This run uses the IHP SG13G2 PDK with a modified .lib file. The gates' delay, capacitance and power values were changed, so the results differ from those of the original IHP SG13G2. The other PDK files (.lef, .gds, wire RC) are unchanged.

--- config.mk ---
export PLATFORM = ihp-sg13g2
export DESIGN_NAME = adder_seq_ctrl
export DESIGN_NICKNAME = d
export VERILOG_FILES = /design/src/rtl/adder_seq_ctrl.sv
export SDC_FILE = /design/constraint.sdc
export NUM_CORES = 1
export LEC_CHECK = 0
export BUFFER_PORTS_ARGS = -buffer_cell sg13g2_buf_2
export CAP_MARGIN = 20
export CORE_MARGIN = 25
export CORE_UTILIZATION = 50
export CTS_CLUSTER_DIAMETER = 30
export DETAILED_ROUTE_END_ITERATION = 10
export LIB_FILES = /design/modified/sg13g2_stdcell_typ_1p20V_25C.lib
export PLACE_DENSITY = 0.75
export SYNTH_ARGS = -nofsm -noshare
export SYNTH_HDL_FRONTEND = slang
export SYNTH_SLANG_ARGS = --single-unit
--- constraint.sdc ---
create_clock -name clk -period 4.35 [get_ports clk]
set_clock_uncertainty 0.1 [all_clocks]
set_input_delay 0.6525 -clock clk [delete_from_list [all_inputs] [get_ports clk]]
set_output_delay 0.6525 -clock clk [all_outputs]
set_load 0.05 [all_outputs]
--- src/rtl/adder_seq_ctrl.sv ---
// Multi-precision add/subtract sequencer: one 16-bit adder is reused LSW first with a registered carry.
// Optional zero-result flag output is enabled by defining ADDER_SEQ_ZERO_FLAG_EN.

module adder_16bit (
  input  logic [15:0] a,
  input  logic [15:0] b,
  input  logic        cin,
  output logic [15:0] s,
  output logic        cout
);
  assign {cout, s} = {1'b0, a} + {1'b0, b} + {16'd0, cin};
endmodule

module adder_seq_ctrl #(
  parameter int WORDS = 4,
  parameter int W     = 16 * WORDS
) (
  input  logic         clk,
  input  logic         rst,
  input  logic         start,
  input  logic         op_sub,
  input  logic [W-1:0] a_in,
  input  logic [W-1:0] b_in,
  output logic         busy,
  output logic         done,
  output logic [W-1:0] result,
  output logic         cout,
  output logic         overflow,
`ifdef ADDER_SEQ_ZERO_FLAG_EN
  output logic         zero,
`endif
  output logic [1:0]   dbg_state
);

  localparam int IW = (WORDS > 1) ? $clog2(WORDS) : 1;

  // Handshake: start is accepted only in IDLE; busy is high for the WORDS
  // RUN cycles; done pulses for one cycle, after which result/cout/overflow
  // stay stable until the next accepted start.
  typedef enum logic [1:0] {
    S_IDLE = 2'd0,
    S_RUN  = 2'd1,
    S_DONE = 2'd2
  } state_t;

  state_t          r_state;
  state_t          w_state_nxt;
  logic [IW-1:0]   r_idx;
  logic            r_carry;
  logic            r_sub;
  logic [15:0]     r_a_w   [WORDS];
  logic [15:0]     r_b_w   [WORDS];
  logic [15:0]     r_res_w [WORDS];
  logic            r_cout;
  logic            r_ovf;

  logic            w_last;
  logic [15:0]     w_add_a;
  logic [15:0]     w_add_b;
  logic            w_add_cin;
  logic [15:0]     w_add_s;
  logic            w_add_cout;

  assign w_last    = (r_idx == IW'(WORDS - 1));
  assign w_add_a   = r_a_w[r_idx];
  assign w_add_b   = r_b_w[r_idx] ^ {16{r_sub}};
  assign w_add_cin = (r_idx == '0) ? r_sub : r_carry;

  adder_16bit u_add (
    .a    (w_add_a),
    .b    (w_add_b),
    .cin  (w_add_cin),
    .s    (w_add_s),
    .cout (w_add_cout)
  );

  always_ff @(posedge clk) begin
    if (rst) r_state <= S_IDLE;
    else     r_state <= w_state_nxt;
  end

  always_comb begin
    w_state_nxt = r_state;
    busy        = 1'b0;
    done        = 1'b0;
    case (r_state)
      S_IDLE: if (start) w_state_nxt = S_RUN;
      S_RUN: begin
        busy = 1'b1;
        if (w_last) w_state_nxt = S_DONE;
      end
      S_DONE: begin
        done        = 1'b1;
        w_state_nxt = S_IDLE;
      end
      default: w_state_nxt = S_IDLE;
    endcase
  end

  always_ff @(posedge clk) begin
    if (rst) begin
      r_idx   <= '0;
      r_carry <= 1'b0;
      r_sub   <= 1'b0;
      r_cout  <= 1'b0;
      r_ovf   <= 1'b0;
      for (int i = 0; i < WORDS; i++) begin
        r_a_w[i]   <= '0;
        r_b_w[i]   <= '0;
        r_res_w[i] <= '0;
      end
    end else begin
      case (r_state)
        S_IDLE: begin
          if (start) begin
            r_idx <= '0;
            r_sub <= op_sub;
            for (int i = 0; i < WORDS; i++) begin
              r_a_w[i] <= a_in[16*i +: 16];
              r_b_w[i] <= b_in[16*i +: 16];
            end
          end
        end
        S_RUN: begin
          r_res_w[r_idx] <= w_add_s;
          r_carry        <= w_add_cout;
          if (w_last) begin
            r_cout <= w_add_cout;
            // Signed overflow judged on the effective (possibly inverted) B MSW.
            r_ovf  <= (w_add_a[15] == w_add_b[15]) && (w_add_s[15] != w_add_a[15]);
          end else begin
            r_idx <= r_idx + IW'(1);
          end
        end
        default: ;
      endcase
    end
  end

`ifdef ADDER_SEQ_ZERO_FLAG_EN
  logic r_zacc;
  logic r_zero;
  logic w_zacc_in;

  // Running AND of per-word zero tests; word 0 restarts the accumulation.
  assign w_zacc_in = ((r_idx == '0) ? 1'b1 : r_zacc) & (w_add_s == 16'd0);

  always_ff @(posedge clk) begin
    if (rst) begin
      r_zacc <= 1'b0;
      r_zero <= 1'b0;
    end else if (r_state == S_RUN) begin
      r_zacc <= w_zacc_in;
      if (w_last) r_zero <= w_zacc_in;
    end
  end

  assign zero = r_zero;
`endif

  for (genvar g = 0; g < WORDS; g++) begin : g_res
    assign result[16*g +: 16] = r_res_w[g];
  end

  assign cout      = r_cout;
  assign overflow  = r_ovf;
  assign dbg_state = r_state;

endmodule

--- ihp-sg13g2_excerpts/config.mk ---
# Excerpt of ihp-sg13g2/config.mk
# The design's config.mk overrides what is set with ?=.
export DONT_USE_CELLS += \
sg13g2_lgcp_1 \
sg13g2_sighold \
sg13g2_slgcp_1 \
sg13g2_dfrbp_2
export IO_PLACER_V ?= Metal2
export IO_PLACER_H ?= Metal3
export MIN_ROUTING_LAYER    ?= Metal2
export MAX_ROUTING_LAYER    ?= Metal5
--- ihp-sg13g2_excerpts/tech.lef ---
# Excerpt of ihp-sg13g2/lef/sg13g2_tech.lef
LAYER Metal2
  TYPE ROUTING ;
  DIRECTION VERTICAL ;
  PITCH 0.48 ;
  WIDTH 0.20 ;
END Metal2
LAYER Metal3
  TYPE ROUTING ;
  DIRECTION HORIZONTAL ;
  PITCH 0.42 ;
  WIDTH 0.20 ;
END Metal3
LAYER Metal4
  TYPE ROUTING ;
  DIRECTION VERTICAL ;
  PITCH 0.48 ;
  WIDTH 0.20 ;
END Metal4
LAYER Metal5
  TYPE ROUTING ;
  DIRECTION HORIZONTAL ;
  PITCH 0.42 ;
  WIDTH 0.20 ;
END Metal5
# Excerpt of ihp-sg13g2/lef/sg13g2_stdcell.lef
SITE CoreSite
  CLASS CORE ;
  SIZE 0.48 BY 3.78 ;
END CoreSite
--- ihp-sg13g2_excerpts/setRC.tcl ---
# Excerpt of ihp-sg13g2/setRC.tcl
# kohm/um and pF/um, for estimates until the routed wires are extracted.
set_layer_rc -layer Metal2 -resistance 2.53519E-03 -capacitance 1.69121E-04
set_layer_rc -layer Metal3 -resistance 1.54329E-03 -capacitance 1.82832E-04
set_layer_rc -layer Metal4 -resistance 6.31424E-04 -capacitance 1.66454E-04
set_layer_rc -layer Metal5 -resistance 6.84051E-04 -capacitance 8.57431E-05
set_wire_rc -signal -resistance 2.07259E-03 -capacitance 1.73072E-04
set_wire_rc -clock -resistance 2.48603E-03 -capacitance 1.44812E-04
--- ihp-sg13g2_excerpts/modified/cells.lib ---
/* modified .lib: these are not the original PDK's values */
/* An excerpt, not the whole library; the values are the modified ones that the flow read. Cells:
   for some kinds of gate, the type with the most total area after synthesis (run 1). It also covers
   part of the worst setup path after layout (run 1). Some of that path's arcs have their delay
   table, with only the index points near the path's slews and loads. Of an arc's conditions, only
   those that set its delay on the path are kept. Further tables are examples, with their first few
   index points only. Everything else is left out. */
/* /design/modified/sg13g2_stdcell_typ_1p20V_25C.lib (modified) */
library (sg13g2_stdcell_typ_1p20V_25C) {
  delay_model : table_lookup;
  capacitive_load_unit (1,pf);
  leakage_power_unit : "1pW";
  time_unit : "1ns";
  voltage_unit : "1V";
  nom_voltage : 1.2;
  power_lut_template (POWER_7x7ds1) {
    variable_1 : input_transition_time;
    variable_2 : total_output_net_capacitance;
  }
  lu_table_template (TIMING_DELAY_7x7ds1) {
    variable_1 : input_net_transition;
    variable_2 : total_output_net_capacitance;
  }
  power_lut_template (passive_POWER_7x1ds1) {
    variable_1 : input_transition_time;
  }
  cell (sg13g2_a21oi_1) {
    area : 9.072;
    pin (Y) {
      direction : "output";
      function : "!((A1*A2)+B1)";
      timing () {
        related_pin : "B1";
        timing_sense : negative_unate;
        timing_type : combinational;
        when : "(A1 * !A2)";
        cell_rise (TIMING_DELAY_7x7ds1) {
          index_1 ("0.0186, 0.0966");
          index_2 ("0.001, 0.0234, 0.039");
          values ( \
            "0.0464644, 0.186776, 0.281883", \
            "0.0750479, 0.223775, 0.319142" \
          );
        }
      }
    }
    pin (A1) {
      direction : "input";
      capacitance : 0.00370712;
    }
    pin (A2) {
      direction : "input";
      capacitance : 0.00375087;
    }
    pin (B1) {
      direction : "input";
      capacitance : 0.0035403;
    }
  }
  cell (sg13g2_a22oi_1) {
    area : 10.8486;
    cell_leakage_power : 195.8;
    pin (Y) {
      direction : "output";
      function : "!((A1*A2)+(B1*B2))";
      internal_power () {
        related_pin : "B2";
        rise_power (POWER_7x7ds1) {
          index_1 ("0.0186, 0.0966, 0.174");
          index_2 ("0.001, 0.0234");
          values ( \
            "0.00470434, 0.00514856", \
            "0.00422293, 0.00473749", \
            "0.0043182, 0.0047022" \
          );
        }
      }
    }
    pin (A1) {
      direction : "input";
      capacitance : 0.00381744;
    }
    pin (A2) {
      direction : "input";
      capacitance : 0.0038077;
    }
    pin (B1) {
      direction : "input";
      capacitance : 0.00373658;
    }
    pin (B2) {
      direction : "input";
      capacitance : 0.00370893;
    }
  }
  cell (sg13g2_and2_1) {
    area : 9.072;
    cell_leakage_power : 121.097;
    pin (X) {
      direction : "output";
      function : "(A*B)";
      timing () {
        related_pin : "A";
        timing_sense : positive_unate;
        timing_type : combinational;
        cell_rise (TIMING_DELAY_7x7ds1) {
          index_1 ("0.0186, 0.0966");
          index_2 ("0.001, 0.0234");
          values ( \
            "0.0497231, 0.101311", \
            "0.0738654, 0.126184" \
          );
        }
      }
    }
    pin (A) {
      direction : "input";
      capacitance : 0.00241543;
    }
    pin (B) {
      direction : "input";
      capacitance : 0.00240931;
    }
  }
  cell (sg13g2_buf_1) {
    area : 7.2576;
    cell_leakage_power : 108.111;
    pin (X) {
      direction : "output";
      function : "A";
      timing () {
        related_pin : "A";
        timing_sense : positive_unate;
        timing_type : combinational;
        cell_rise (TIMING_DELAY_7x7ds1) {
          index_1 ("0.174, 0.3294");
          index_2 ("0.0648, 0.108");
          values ( \
            "0.352123, 0.499936", \
            "0.39089, 0.53853" \
          );
        }
      }
    }
    pin (A) {
      direction : "input";
      capacitance : 0.00276134;
    }
  }
  cell (sg13g2_dfrbpq_1) {
    area : 48.9888;
    cell_leakage_power : 490.095;
    pin (Q) {
      direction : "output";
      function : "IQ";
      timing () {
        related_pin : "CLK";
        timing_sense : non_unate;
        timing_type : rising_edge;
        cell_rise (TIMING_DELAY_7x7ds1) {
          index_1 ("0.0186, 0.0966");
          index_2 ("0.039, 0.0648");
          values ( \
            "0.267521, 0.340109", \
            "0.306165, 0.378392" \
          );
        }
      }
    }
    pin (CLK) {
      direction : "input";
      capacitance : 0.00373907;
      internal_power () {
        rise_power (passive_POWER_7x1ds1) {
          index_1 ("0.0186, 0.0966, 0.174");
          values ( \
            "0.0117096, 0.0113001, 0.0113281" \
          );
        }
      }
    }
    pin (D) {
      direction : "input";
      capacitance : 0.00191649;
    }
    pin (RESET_B) {
      direction : "input";
      capacitance : 0.00686699;
    }
    ff (IQ,IQN) {
      clear : "RESET_B'";
      clocked_on : "CLK";
      next_state : "D";
    }
  }
  cell (sg13g2_inv_1) {
    area : 5.4432;
    cell_leakage_power : 71.1936;
    pin (Y) {
      direction : "output";
      function : "!(A)";
      timing () {
        related_pin : "A";
        timing_sense : negative_unate;
        timing_type : combinational;
        cell_fall (TIMING_DELAY_7x7ds1) {
          index_1 ("0.0186, 0.0966, 0.174, 0.3294");
          index_2 ("0.001, 0.0234");
          values ( \
            "0.0252524, 0.0916282", \
            "0.0503989, 0.14967", \
            "0.0640166, 0.192907", \
            "0.0812395, 0.257607" \
          );
        }
      }
    }
    pin (A) {
      direction : "input";
      capacitance : 0.00358431;
    }
  }
  cell (sg13g2_mux4_1) {
    area : 38.1024;
    cell_leakage_power : 520.772;
    pin (X) {
      direction : "output";
      function : "(A0*(!S0*!S1))+(A1*(S0*!S1))+(A2*(!S0*S1))+(A3*(S0*S1))";
      timing () {
        related_pin : "S0";
        timing_sense : negative_unate;
        timing_type : combinational;
        when : "(A2 * !A3 * S1)";
        cell_fall (TIMING_DELAY_7x7ds1) {
          index_1 ("0.174, 0.3294, 0.6408, 1.263");
          index_2 ("0.0234, 0.039, 0.0648");
          values ( \
            "0.350612, 0.391705, 0.454181", \
            "0.388693, 0.429619, 0.492077", \
            "0.446156, 0.486946, 0.549233", \
            "0.529747, 0.570897, 0.633017" \
          );
        }
      }
      internal_power () {
        related_pin : "S1";
        rise_power (POWER_7x7ds1) {
          index_1 ("0.0186, 0.0966");
          index_2 ("0.001, 0.0234, 0.039");
          values ( \
            "0.00914686, 0.00951487, 0.00957109", \
            "0.00950774, 0.00995349, 0.00998277" \
          );
        }
      }
    }
    pin (A0) {
      direction : "input";
      capacitance : 0.0027824;
    }
    pin (A1) {
      direction : "input";
      capacitance : 0.00275974;
    }
    pin (A2) {
      direction : "input";
      capacitance : 0.00278105;
    }
    pin (A3) {
      direction : "input";
      capacitance : 0.00284281;
    }
    pin (S0) {
      direction : "input";
      capacitance : 0.00824878;
    }
    pin (S1) {
      direction : "input";
      capacitance : 0.00501805;
    }
  }
  cell (sg13g2_nand2_1) {
    area : 7.2576;
    cell_leakage_power : 117.806;
    pin (Y) {
      direction : "output";
      function : "!(A*B)";
    }
    pin (A) {
      direction : "input";
      capacitance : 0.00271277;
    }
    pin (B) {
      direction : "input";
      capacitance : 0.00279943;
    }
  }
  cell (sg13g2_nand3b_1) {
    area : 12.7008;
    pin (Y) {
      direction : "output";
      function : "!(!A_N*B*C)";
      timing () {
        related_pin : "A_N";
        timing_sense : positive_unate;
        timing_type : combinational;
        cell_rise (TIMING_DELAY_7x7ds1) {
          index_1 ("0.174, 0.3294, 0.6408");
          index_2 ("0.001, 0.0234, 0.039");
          values ( \
            "0.12602, 0.201537, 0.251604", \
            "0.160777, 0.238099, 0.287718", \
            "0.207846, 0.290883, 0.340249" \
          );
        }
      }
    }
    pin (A_N) {
      direction : "input";
      capacitance : 0.00208921;
    }
    pin (B) {
      direction : "input";
      capacitance : 0.0027947;
    }
    pin (C) {
      direction : "input";
      capacitance : 0.00281045;
    }
  }
  cell (sg13g2_nor2_1) {
    area : 7.2576;
    cell_leakage_power : 110.288;
    pin (Y) {
      direction : "output";
      function : "!(A+B)";
    }
    pin (A) {
      direction : "input";
      capacitance : 0.00334475;
    }
    pin (B) {
      direction : "input";
      capacitance : 0.00321097;
    }
  }
  cell (sg13g2_nor4_2) {
    area : 21.7728;
    pin (Y) {
      direction : "output";
      function : "!(A+B+C+D)";
      timing () {
        related_pin : "C";
        timing_sense : negative_unate;
        timing_type : combinational;
        cell_fall (TIMING_DELAY_7x7ds1) {
          index_1 ("0.174, 0.3294");
          index_2 ("0.001, 0.0468");
          values ( \
            "0.0544004, 0.122803", \
            "0.0703148, 0.163948" \
          );
        }
      }
    }
    pin (A) {
      direction : "input";
      capacitance : 0.00633477;
    }
    pin (B) {
      direction : "input";
      capacitance : 0.00628888;
    }
    pin (C) {
      direction : "input";
      capacitance : 0.00623927;
    }
    pin (D) {
      direction : "input";
      capacitance : 0.00608737;
    }
  }
  cell (sg13g2_o21ai_1) {
    area : 9.072;
    cell_leakage_power : 127.906;
    pin (Y) {
      direction : "output";
      function : "!((A1+A2)*B1)";
      timing () {
        related_pin : "A2";
        timing_sense : negative_unate;
        timing_type : combinational;
        cell_rise (TIMING_DELAY_7x7ds1) {
          index_1 ("0.0186, 0.0966, 0.174, 0.3294, 0.6408, 1.263");
          index_2 ("0.001, 0.0234");
          values ( \
            "0.0561444, 0.207709", \
            "0.0843815, 0.241912", \
            "0.1042, 0.275323", \
            "0.132793, 0.337432", \
            "0.174993, 0.436596", \
            "0.236188, 0.57871" \
          );
        }
      }
    }
    pin (A1) {
      direction : "input";
      capacitance : 0.00438302;
    }
    pin (A2) {
      direction : "input";
      capacitance : 0.00434278;
    }
    pin (B1) {
      direction : "input";
      capacitance : 0.00417252;
    }
  }
  cell (sg13g2_or2_1) {
    area : 9.072;
    cell_leakage_power : 102.257;
    pin (X) {
      direction : "output";
      function : "(A+B)";
      timing () {
        related_pin : "B";
        timing_sense : positive_unate;
        timing_type : combinational;
        cell_fall (TIMING_DELAY_7x7ds1) {
          index_1 ("0.0966, 0.174, 0.3294");
          index_2 ("0.001, 0.0234, 0.039");
          values ( \
            "0.166348, 0.258906, 0.309921", \
            "0.198309, 0.293004, 0.344347", \
            "0.244934, 0.343885, 0.39554" \
          );
        }
      }
    }
    pin (A) {
      direction : "input";
      capacitance : 0.00311063;
    }
    pin (B) {
      direction : "input";
      capacitance : 0.00289437;
    }
  }
  cell (sg13g2_tiehi) {
    area : 7.2576;
    cell_leakage_power : 68.518;
    pin (L_HI) {
      direction : "output";
      function : "1";
    }
  }
  cell (sg13g2_xnor2_1) {
    area : 14.5152;
    cell_leakage_power : 249.302;
    pin (Y) {
      direction : "output";
      function : "!(A^B)";
      timing () {
        related_pin : "A";
        timing_sense : positive_unate;
        timing_type : combinational;
        when : "B";
        cell_fall (TIMING_DELAY_7x7ds1) {
          index_1 ("0.0966, 0.174, 0.3294");
          index_2 ("0.001, 0.0234");
          values ( \
            "0.0853872, 0.162955", \
            "0.104139, 0.18209", \
            "0.131071, 0.20989" \
          );
        }
      }
    }
    pin (A) {
      direction : "input";
      capacitance : 0.00511583;
    }
    pin (B) {
      direction : "input";
      capacitance : 0.00463036;
    }
  }
}
The following results are with the modified .lib, not the original.
## Word level (Yosys, flattened, before mapping)

Memories as Yosys holds them, arrays and structs flattened. A register that Yosys moved wholly into a read port is not among the register bits.
Cells that the tools add are included.

| word-level totals | value |
|---|---|
| memories | 3 |
| memory bits (writable) | 192 |
| register bits after elaboration | 8 |
| bits of input ports | 132 |

| cells by class | value |
|---|---|
| reductions and logical operators | 9 |
| equal/unequal tests | 8 |
| bitwise logic cells | 9 |
| add/subtract/negate cells | 3 |
| mux-type cells | 32 |

Memory list:

| memory | words | width | rd ports | clocked after memory_dff | write ports | line | RTL |
|---|---|---|---|---|---|---|---|
| r_a_w | 4 | 16 | 1 | 1 | 4 | 51 | `logic [15:0] r_a_w [WORDS];` |
| r_b_w | 4 | 16 | 1 | 1 | 4 | 52 | `logic [15:0] r_b_w [WORDS];` |
| r_res_w | 4 | 16 | 4 | 0 | 4 | 53 | `logic [15:0] r_res_w [WORDS];` |

Operator list:

| kind | number |
|---|---|
| $mux 16 | 9 |
| $mux 2 | 9 |
| $add 16x16->17 | 1 |
| $add 17x1->17 | 1 |
| $reduce_or 16->1 | 1 |
| $xor 16x16->16 | 1 |
| $mux 1 | 12 |
| $or 1x1->1 | 8 |
| $pmux 2 s2 | 2 |
| $ne 2x2->1 const B | 3 |
| $reduce_and 2->1 | 3 |
| $eq 2x2->1 const B | 2 |
| $logic_not 2->1 | 2 |
| $reduce_and 3->1 | 1 |
| $add 2x1->2 const B | 1 |
| $eq 2x1->1 const B | 1 |
| $reduce_bool 2->1 | 1 |
| $eq 1x1->1 | 1 |
| $logic_and 1x1->1 | 1 |
| $ne 1x1->1 | 1 |

## Logic depth before layout (Yosys ltp)

Gate-level depths: netlist (run 1).

| depth | value |
|---|---|
| depth after elaboration | 6 |
| depth in mapped cells | 16 |
| depth with buffers taken out | 12 |

## By module

Synthesis (run 1) repeated with hierarchy kept, for this count alone.

| second synthesis, totals | value |
|---|---|
| cells, all modules | 901 |
| area total of the unflattened synthesis | 17353.4 um^2 |

Modules (own cells, without submodules):

| module | area each (um^2) | instances | cells an instance | sequential area each (um^2) |
|---|---|---|---|---|
| adder_seq_ctrl | 16156.0 | 1 | 790 | 9895.7 |
| adder_16bit | 1197.4 | 1 | 111 | 0.0 |

## Worst setup path before layout (run 1)

Ideal clock, no wire load.

| timing path | value |
|---|---|
| path type | reg2reg |
| start point | reg r_idx[0] |
| end point | mem r_res_w[0][15] |
| arrival time | 2.143 ns |
| path slack | 1.979 ns |
| required time | 4.123 ns |
| clock period less this slack | 2.371 ns |
| stages on the path, launching flop included | 16 |
| cell sequence | dfrbpq_1 -> buf_8 -> or2_1 -> buf_4 -> mux2_2 -> buf_8 -> or3_1 -> nand4_1 -> nand3_1 -> a21o_2 -> and4_2 -> or4_1 -> a22oi_1 -> nor2_1 -> or4_1 -> nand4_1 |

RTL lines:

| element | line | RTL |
|---|---|---|
| start: declaration | 48 | `logic [IW-1:0] r_idx;` |
| start signal: assignment | 132 | `r_idx <= r_idx + IW'(1);` |
| end: declaration | 53 |  |

## Use of the excerpt's cells after synthesis (run 1)

Cells by type:

| library cell | number | area (um^2) |
|---|---|---|
| dfrbpq_1 | 202 | 9895.7 |
| a22oi_1 | 135 | 1464.6 |
| mux4_1 | 32 | 1219.3 |
| inv_1 | 156 | 849.1 |
| o21ai_1 | 74 | 671.3 |
| xnor2_1 | 33 | 479.0 |
| nand2_1 | 62 | 450.0 |
| buf_1 | 55 | 399.2 |
| nor2_1 | 49 | 355.6 |
| a21oi_1 | 23 | 208.7 |
| and2_1 | 14 | 127.0 |
| or2_1 | 13 | 117.9 |
| nor4_2 | 1 | 21.8 |
| nand3b_1 | 1 | 12.7 |
| tiehi | 1 | 7.3 |
| types not in the excerpt (20) | 118 | 1369.9 |
| total | 969 | 17649.0 |

## Worst setup path after layout (run 1), arc by arc

Extracted parasitics: loads include the wires, and delays are computed at the effective capacitance, not at the whole load.

| launch | value |
|---|---|
| path type | reg2reg |
| launch clock arrival | 0.5330 ns |

Arc by arc:

| library cell | timing arc | transitions | wire delay to the input (ns) | slew at the input (ns) | output load (pF) | cell delay (ns) |
|---|---|---|---|---|---|---|
| dfrbpq_1 | CLK to Q | rise to rise | 0.0000 | 0.0283 | 0.0601 | 0.3312 |
| buf_1 | A to X | rise to rise | 0.0011 | 0.2499 | 0.0889 | 0.4529 |
| mux4_1 | S0 to X | rise to fall | 0.0014 | 0.4482 | 0.0458 | 0.4667 |
| xnor2_1 | A to Y | fall to fall | 0.0022 | 0.1716 | 0.0153 | 0.1530 |
| or2_1 | B to X | fall to fall | 0.0003 | 0.0985 | 0.0050 | 0.1837 |
| o21ai_1 | A2 to Y | fall to rise | 0.0000 | 0.0482 | 0.0076 | 0.1119 |
| inv_1 | A to Y | rise to fall | 0.0000 | 0.1098 | 0.0058 | 0.0753 |
| a21oi_1 | B1 to Y | fall to rise | 0.0001 | 0.0504 | 0.0220 | 0.1925 |
| nor4_2 | C to Y | rise to fall | 0.0003 | 0.2136 | 0.0097 | 0.0727 |
| o21ai_1 | A1 to Y | fall to rise | 0.0001 | 0.0509 | 0.0165 | 0.1807 |
| nand3b_1 | A_N to Y | rise to rise | 0.0001 | 0.1849 | 0.0032 | 0.1358 |
| nand4_1 | A to Y | rise to fall | 0.0000 | 0.0668 | 0.0266 | 0.3237 |
| o21ai_1 | A2 to Y | fall to rise | 0.0005 | 0.3595 | 0.0042 | 0.1668 |

| end of the path | value |
|---|---|
| arrival time | 3.3860 ns |
| required time | 4.6380 ns |
| path slack | 1.2520 ns |

The following results are with the modified .lib, not the original.
==> reports/metrics.yaml, run 1 <==
drtPass1Iterations: 5
holdPathStages: 2
final_area_mm2: 0.02486
synthTopCellsByArea: "dfrbpq_1, a22oi_1, mux4_1, inv_1, o21ai_1"
layout.cells.most_common_list: "buf_2, dfrbpq_1, tiehi"
cts_hold_buffers: 0
synth_top_cell_by_area: "dfrbpq_1"
synth_area_per_cell_um2: 18.22
cts.path.max_buffers: 3
fin_crit_sh: 0.7122
drt_iter0_drc: 623
crit_required_ns: 4.64
wl_metal4_mm: 1.846
first_global_vias: 8587
drt-total-wl_mm: 43.54
grtUsageTotal: 0.09969
rsz0062_at_grt: "false"
fin_ws_ns: 1.252
start_util: 0.5092
dp_slack_ns: 1.321
yosysWarningCount: 1
path_clk_slew_ns: 0.03
r2r_cells: 12
grt_max_degree: 17
syn_area_mm2: 0.01765
diodes: 0
power.density_mw_per_mm2: 290.7
crit_path_start_kind: "flop"
setup-violations-final: 0
io_pins: 202
outcome: "finished with violations"
final-hold-violation-count: 0
synth_seq_area_share: 0.5607
cp-end-kind: "flop"
wl_metal3_mm: 20.11
violations: "max-fanout violations"
wl_metal2_mm: 21.55
cp_data_arrival_time_ns: 3.39
grt-ovfl-total: 0
die_h_um: 237.9
core_area_mm2: 0.03467
drc_errors: 0
leakage_nw: 938.4
r2r_slack_ns: 1.25
tightest_slew_ns: 0.5228
std_cell_rows: 49
cts_tree: "built"
fmax_mhz: 322.8
holdWs_ns: 0.1916
path_class: "reg -> reg"
io_buffers: 201
drv_fanout: 1
nNetsFinal: 1583
synthCells: 969
period_minus_slack_ns: 3.098
postLayoutCoreUtil: 0.7169
max-cap-violations: 0
wire_per_inst_um: 29.26
grt_pass1_wl_mm: 64.50
dpl.hpwl_mm: 32.39
area_growth_pct: 40.79
clock_latency_ns: 0.54
via_per_inst: 5.706
post_cts_resized: 0
maxSlewHeadroom: 0.7915
ir_worst_vdd_mv: 7.494
numCtsBuffers: 74
crit_fanout: 7
vias: 8490
gp_congestion: 0.5504
layout-drive-gt1-share: 0.2110
postCtsSetupBuffers: 0
drv_slew: 0
yosys_most_used_dff: "dfrbpq_1"
synth_cell_type_count: 35
timing.setup.tns_ns: 0
htree_levels: 4
clockRootBuffer: "buf_8"
ys_ff_latch: 202
layout_commonest_cell: "buf_2"
ant_nets: 0
nWellTaps: 0
antenna_found_initial: 0
netlist.area_leader.share: 0.5607
die-area_mm2: 0.05660
die_w_um: 237.9
placed_area_mm2: 0.02083
cts.sinks: 202
min_path_type: "reg -> reg"
==> layer usage <==
layer | up-vias | part of all wire | GRT usage
Metal1 | 4327 | - | -
Metal3 | 279 | 0.46 | 0.1635
Metal5 | - | 0.00057 | 0
Metal4 | 6 | 0.042 | 0.001810
Metal2 | 3878 | 0.49 | 0.2414
==> worst max-delay path, cell delays in order (launching register included) <==
cell      delay [ns]
dfrbpq_1        0.33
buf_1           0.45
mux4_1          0.47
xnor2_1         0.15
or2_1           0.18
o21ai_1         0.11
inv_1           0.08
a21oi_1         0.19
nor4_2          0.07
o21ai_1         0.18
nand3b_1        0.14
nand4_1         0.32
o21ai_1         0.17
==> area by class of cell <==
cell class	count	area, um^2
clock buffers	89	3841
clock inverters	24	188.7
fillers	1425	9818
inverters	156	849.1
multi-input cells	540	6251
flip-flops and latches	202	9896
tie cells	202	1466
repair buffers	275	2364
==> power by group <==
| part | total (mW) | internal, mW | switching (mW) |
|---|---|---|---|
| sequential | 2.83 | 2.79 | 0.0457 |
| clock | 3.89 | 2.77 | 1.13 |
| combinational | 0.501 | 0.210 | 0.291 |
==> cell usage after synthesis, drive strengths merged (6+ instances only) <==
cell type,number
buf,70
a21oi,23
o21ai,74
dfrbpq,202
and2,14
xnor2,33
a22oi,135
nor2b,12
nor2,49
or2,13
inv,156
nand4,10
mux4,32
xor2,8
nand3,37
nand2,63
nor3,12
mux2,6
==> worst paths after layout <==
kind / endpoint / start
max: r_res_w[1][14] / flop
min: r_res_w[2][1] / r_res_w[2][1]
max reg2reg: r_res_w[1][14] / flop
min reg2reg: r_res_w[2][1] / r_res_w[2][1]
==> flip-flops by register name (all words and copies together) (netlist names), named ones only <==
register / count
overflow: 1
r_carry: 1
dbg_state: 2
cout: 1
r_idx: 2
r_sub: 1
r_a_w: 64
r_b_w: 64
r_res_w: 64
==> cells by family after synthesis <==
family	after synthesis	synth area share
XOR/XNOR	41	0.03372
buffers and inverters	226	0.08502
AND/OR/NAND/NOR	225	0.1090
multiplexers	38	0.07536
AO/OA/AOI/OAI	236	0.1358
other	1	0.0004112
flip-flops	202	0.5607
==> per-stage QoR <==
step,total power [mW],instances
floorplan,3.199,1170
detailed placement,3.338,1375
global placement,3.330,1375
CTS,7.228,1488
finish,7.225,1488
global route,7.391,1488
(Power assumes the default switching activity.)
==> run 2, diff against run 1 <==
Settings changed: PLACE_DENSITY 0.75 to 0.78.
Clock period 4.35 ns to 2.6 ns, I/O delays scaled along.
The following results are with the modified .lib, not the original.
==> run 2 against run 1 <==
Effect of this change: the flow now finishes without violations; sequential share of layout area increased by 0.47 points; combinational power is 73% higher; utilization shrank 0.82 points; first-iteration DRC count shrank 16%; worst hold slack worse by 0.14 ns; power grew 52%; global-route usage rose by 0.060 points; design area down 1.1%; clock power rose by 39%; cell count grew 2.0%; via count is 0.41% higher; count of clock-buffer cells in the layout down 11.
==> reports/metrics.yaml, run 2 (same netlist as run 1, synthesis figures left out) <==
clock_latency_ns: 0.46
crit_family: "simple AND/OR/NAND/NOR gates"
drv_fanout: 0
drtPass1Iterations: 5
layout-drive-gt1-share: 0.2148
maxSlewHeadroom: 0.7720
die_w_um: 237.9
core_area_mm2: 0.03467
gr-max-usage-layer: "Metal2"
grt_max_degree: 9
nWellTaps: 0
io_buffers: 201
use_metal2: 0.2437
finalNonFillerCells: 1518
period_minus_slack_ns: 2.468
rsz0062_at_grt: "true"
nNetsFinal: 1610
cp_data_arrival_time_ns: 2.67
cts.path.max_buffers: 3
postLayoutCoreUtil: 0.7087
crit_chain: "buf_1 > mux4_1 > nor2b_1 > a21oi_1 > nand4_1 > nand3_1 > a21o_2 > and4_2 > nor4_2 > o21ai_1 > nand3b_1 > nand4_1 > buf_4 > o21ai_1"
dp_slack_ns: -0.02191
grtUsageTotal: 0.1003
fmax_mhz: 405.2
ir_worst_vdd_mv: 5.475
wl_metal2_mm: 22.38
critPathBufInv: 2
crit_path_start_kind: "flop"
leakage_nw: 951.0
tightest_slew_ns: 0.5717
io_pins: 202
min_path_type: "in -> reg"
outcome: "finished clean"
drc_errors: 0
path_clk_slew_ns: 0.03
start_util: 0.5092
area_growth_pct: 39.19
htree_levels: 3
setup-violations-final: 0
crit_required_ns: 2.80
reg_top3: "r_a_w: 64 flops, r_b_w: 64 flops, r_res_w: 64 flops"
gp_congestion: 0.5556
drv_slew: 0
clockRootBuffer: "buf_8"
vias: 8525
cp_slowest_cell: "dfrbpq_1"
seqCellArea_mm2: 0.009898
drt-total-wl_mm: 44.27
wl_metal4_mm: 1.747
fin_crit_sh: 0.9493
wire_per_inst_um: 29.16
cp_slowest_stage_delay_ns: 0.29
crit_fanout: 6
die-area_mm2: 0.05660
grt-ovfl-total: 0
die_h_um: 237.9
numCtsBuffers: 63
fill_cells: 1439
power.density_mw_per_mm2: 448.2
via_per_inst: 5.616
ant_nets: 0
diodes: 0
final-hold-violation-count: 0
max-cap-violations: 0
multi_input_area_mm2: 0.006260
first_global_vias: 8704
dpl.cell_count: 1404
layout_commonest_cell: "buf_2"
std_cell_rows: 49
fin_ws_ns: 0.1318
dpl.hpwl_mm: 32.86
gr-usage-metal3: 0.1633
grt_pass1_wl_mm: 65.37
drt_iter0_drc: 521
path_class: "reg -> reg"
cts_tree: "built"
use_metal4: 0.002489
cts.sinks: 202
power_mw: 11.01
cp-end-kind: "flop"
wl_metal3_mm: 20.09
layout.cells.most_common_list: "buf_2, tiehi, dfrbpq_1"
antenna_found_initial: 0
[run 2: changes by cell type in the layout (fill, tap and decap cells not counted), sizes merged]
cell | previous run | this run
buf | 364 | 391
inv | 180 | 183
[run 2: per-stage QoR]
step / hold slack (ns) / instance area [um^2] / setup TNS, ns
CTS: 0.02055 / 24450 / 0
floorplan: 0.2193 / 19110 / 0
finish: 0.04869 / 24570 / 0
global placement: 0.1796 / 21110 / 0
detailed placement: 0.1843 / 21120 / -0.03534
global route: 0.01786 / 24570 / -0.1241
[run 2: cell type report]
cell class / count / share of cell area
Clock inverter: 27 / 0.008418
Tie cell: 202 / 0.05966
Multi-Input combinational cell: 540 / 0.2547
Inverter: 156 / 0.03456
Clock buffer: 78 / 0.1263
Timing Repair Buffer: 313 / 0.1136
Sequential cell: 202 / 0.4028
[run 2: worst paths after layout]
path                    end  slack (ns)  cells past startpoint           from
min reg2reg   r_res_w[2][1]        0.19                      2  r_res_w[2][1]
min          r_res_w[0][13]        0.05                      2            rst
max reg2reg  r_res_w[1][14]        0.13                     14           flop
max          r_res_w[1][14]        0.13                     14           flop
[run 2: routing by layer]
layer / share of wire / vias up
Metal3: 0.45 / 247
Metal4: 0.039 / 4
Metal2: 0.51 / 3888
Metal5: 0.0013 / -
Metal1: - / 4386
[run 2: repair_timing]
action	CTS	global route
setup endpoints to repair	4	19
setup buffers	1	8
pin swaps	0	3
gates resized for setup	0	11
hold buffers	0	0
[run 2: report_power, final]
part,internal (mW),switching [mW],total (mW)
registers,4.66,0.0772,4.73
logic,0.372,0.497,0.869
clock network,3.72,1.69,5.41
total,8.75,2.26,11.0
==> run 3, diff against run 2 <==
Settings changed: CORE_UTILIZATION 50 to 55, PLACE_DENSITY 0.78 to 0.81.
Clock period 2.6 ns to 2.8 ns, I/O delays scaled along.
The following results are with the modified .lib, not the original.
==> run 3 against run 2 <==
Effect of this change: utilization is 5.5 points higher; sequential cell count stayed put; critical path depth is 2 lower; critical path type unchanged; critical endpoint is now overflow; largest power group unchanged; highest routed layer unchanged.
==> reports/metrics.yaml, run 3 (same netlist as run 1, synthesis figures left out) <==
ir_worst_vdd_mv: 6.020
wl_metal3_mm: 20.36
cts.path.max_buffers: 3
leakage_nw: 769.0
antenna_found_initial: 0
final-hold-violation-count: 0
io_buffers: 201
layout_commonest_cell: "buf_2"
path_class: "reg -> reg"
holdPathStages: 2
core_area_mm2: 0.03172
wire_per_inst_um: 30.50
reg_top3: "r_a_w: 64 flops, r_b_w: 64 flops, r_res_w: 64 flops"
crit_family: "simple AND/OR/NAND/NOR gates"
ant_nets: 0
grt_pass1_wl_mm: 66.90
wl_metal2_mm: 22.77
cts_tree: "built"
min_path_type: "in -> reg"
drtPass1Iterations: 4
critPathBufInv: 2
drv_slew: 0
r2r_cells: 12
grtUsageTotal: 0.1128
nWellTaps: 0
die-area_mm2: 0.05251
tightest_slew_ns: 0.4911
drc_errors: 0
worst-path-stages: 12
dpl.hpwl_mm: 33.17
area_growth_pct: 37.32
rsz0062_at_grt: "false"
first_global_vias: 8819
layout.cells.most_common_list: "buf_2, dfrbpq_1, tiehi"
drt-total-wl_mm: 45.35
cp_slowest_stage_delay_ns: 0.34
drv_fanout: 0
power_mw: 10.09
drt_iter0_drc: 527
crit_fanout: 8
path_clk_slew_ns: 0.03
std_cell_rows: 47
maxSlewHeadroom: 0.8041
worst_path_most_repeated_cell: "o21ai_1"
cp_slowest_cell: "dfrbpq_1"
setup-violations-final: 0
clock_latency_ns: 0.45
nNetsFinal: 1581
cp_data_arrival_time_ns: 2.82
die_h_um: 229.2
fin_crit_sh: 0.9284
layout-drive-gt1-share: 0.2051
cts.sinks: 202
grt-ovfl-total: 0
crit_required_ns: 3.02
htree_levels: 3
max-cap-violations: 0
period_minus_slack_ns: 2.599
dpl.cell_count: 1386
cts_hold_buffers: 0
outcome: "finished clean"
power.density_mw_per_mm2: 416.4
finalNonFillerCells: 1487
numCtsBuffers: 58
die_w_um: 229.2
via_per_inst: 5.897
wl_metal4_mm: 2.181
clockRootBuffer: "buf_8"
fill_cells: 1182
grt_max_degree: 9
io_pins: 202
r2r_slack_ns: 0.20
cp-end-kind: "flop"
diodes: 0
crit_path_start_kind: "flop"
gp_congestion: 0.5747
fmax_mhz: 384.7
vias: 8769
crit_chain: "buf_2 > mux4_1 > xnor2_1 > or2_1 > o21ai_1 > inv_1 > a21oi_1 > or4_1 > a22oi_1 > nor3_1 > mux2_1 > o21ai_1"
start_util: 0.5565
timing.setup.tns_ns: 0
## run 3: cell types whose count changed in the layout (fill, tap and decap cells not counted), sizes merged
cell	change
buf	-27
inv	-4
## run 3: worst paths after layout
path / start / end
max: flop / overflow
min: rst / dbg_state[0]
max reg2reg: flop / overflow
min reg2reg: r_res_w[2][1] / r_res_w[2][1]
## run 3: power breakdown
part | total (mW) | switching [mW] | internal [mW]
sequential | 4.40 | 0.0783 | 4.32
clock | 4.89 | 1.51 | 3.38
combinational | 0.803 | 0.467 | 0.336
## run 3: per-stage QoR
stage	hold WS (ns)	setup slack (ns)	util	instance area, um^2
global route	0.04104	0.03280	0.7642	24240
global placement	0.1818	0.2569	0.6616	20990
floorplan	0.2193	0.4294	-	19110
finish	0.06176	0.2006	0.7642	24240
CTS	0.03610	0.05889	0.7626	24190
detailed placement	0.1832	0.1139	0.6616	20990
## run 3: routing by layer
metal / part of all wire / global-route usage / vias to the layer above
Metal1: - / - / 4325
Metal2: 0.50 / 0.2797 / 4110
Metal3: 0.45 / 0.1788 / 332
Metal4: 0.048 / 0.003456 / 2
Metal5: 0.00082 / 0 / -
## run 3: cell type report
class	count	area, um^2	area share
inverter	156	849.1	0.03503
sequential	202	9896	0.4082
clock buffer	75	3054	0.1260
tie	202	1466	0.06047
multi-input combinational	540	6254	0.2580
clock inverter	23	150.6	0.006212
timing repair buffer	289	2573	0.1061
## run 3: what timing repair did
item	in CTS	in global routing
setup endpoints to repair	0	7
endpoints found under the hold margin	0	0
setup buffers	0	3
resized for setup	0	2
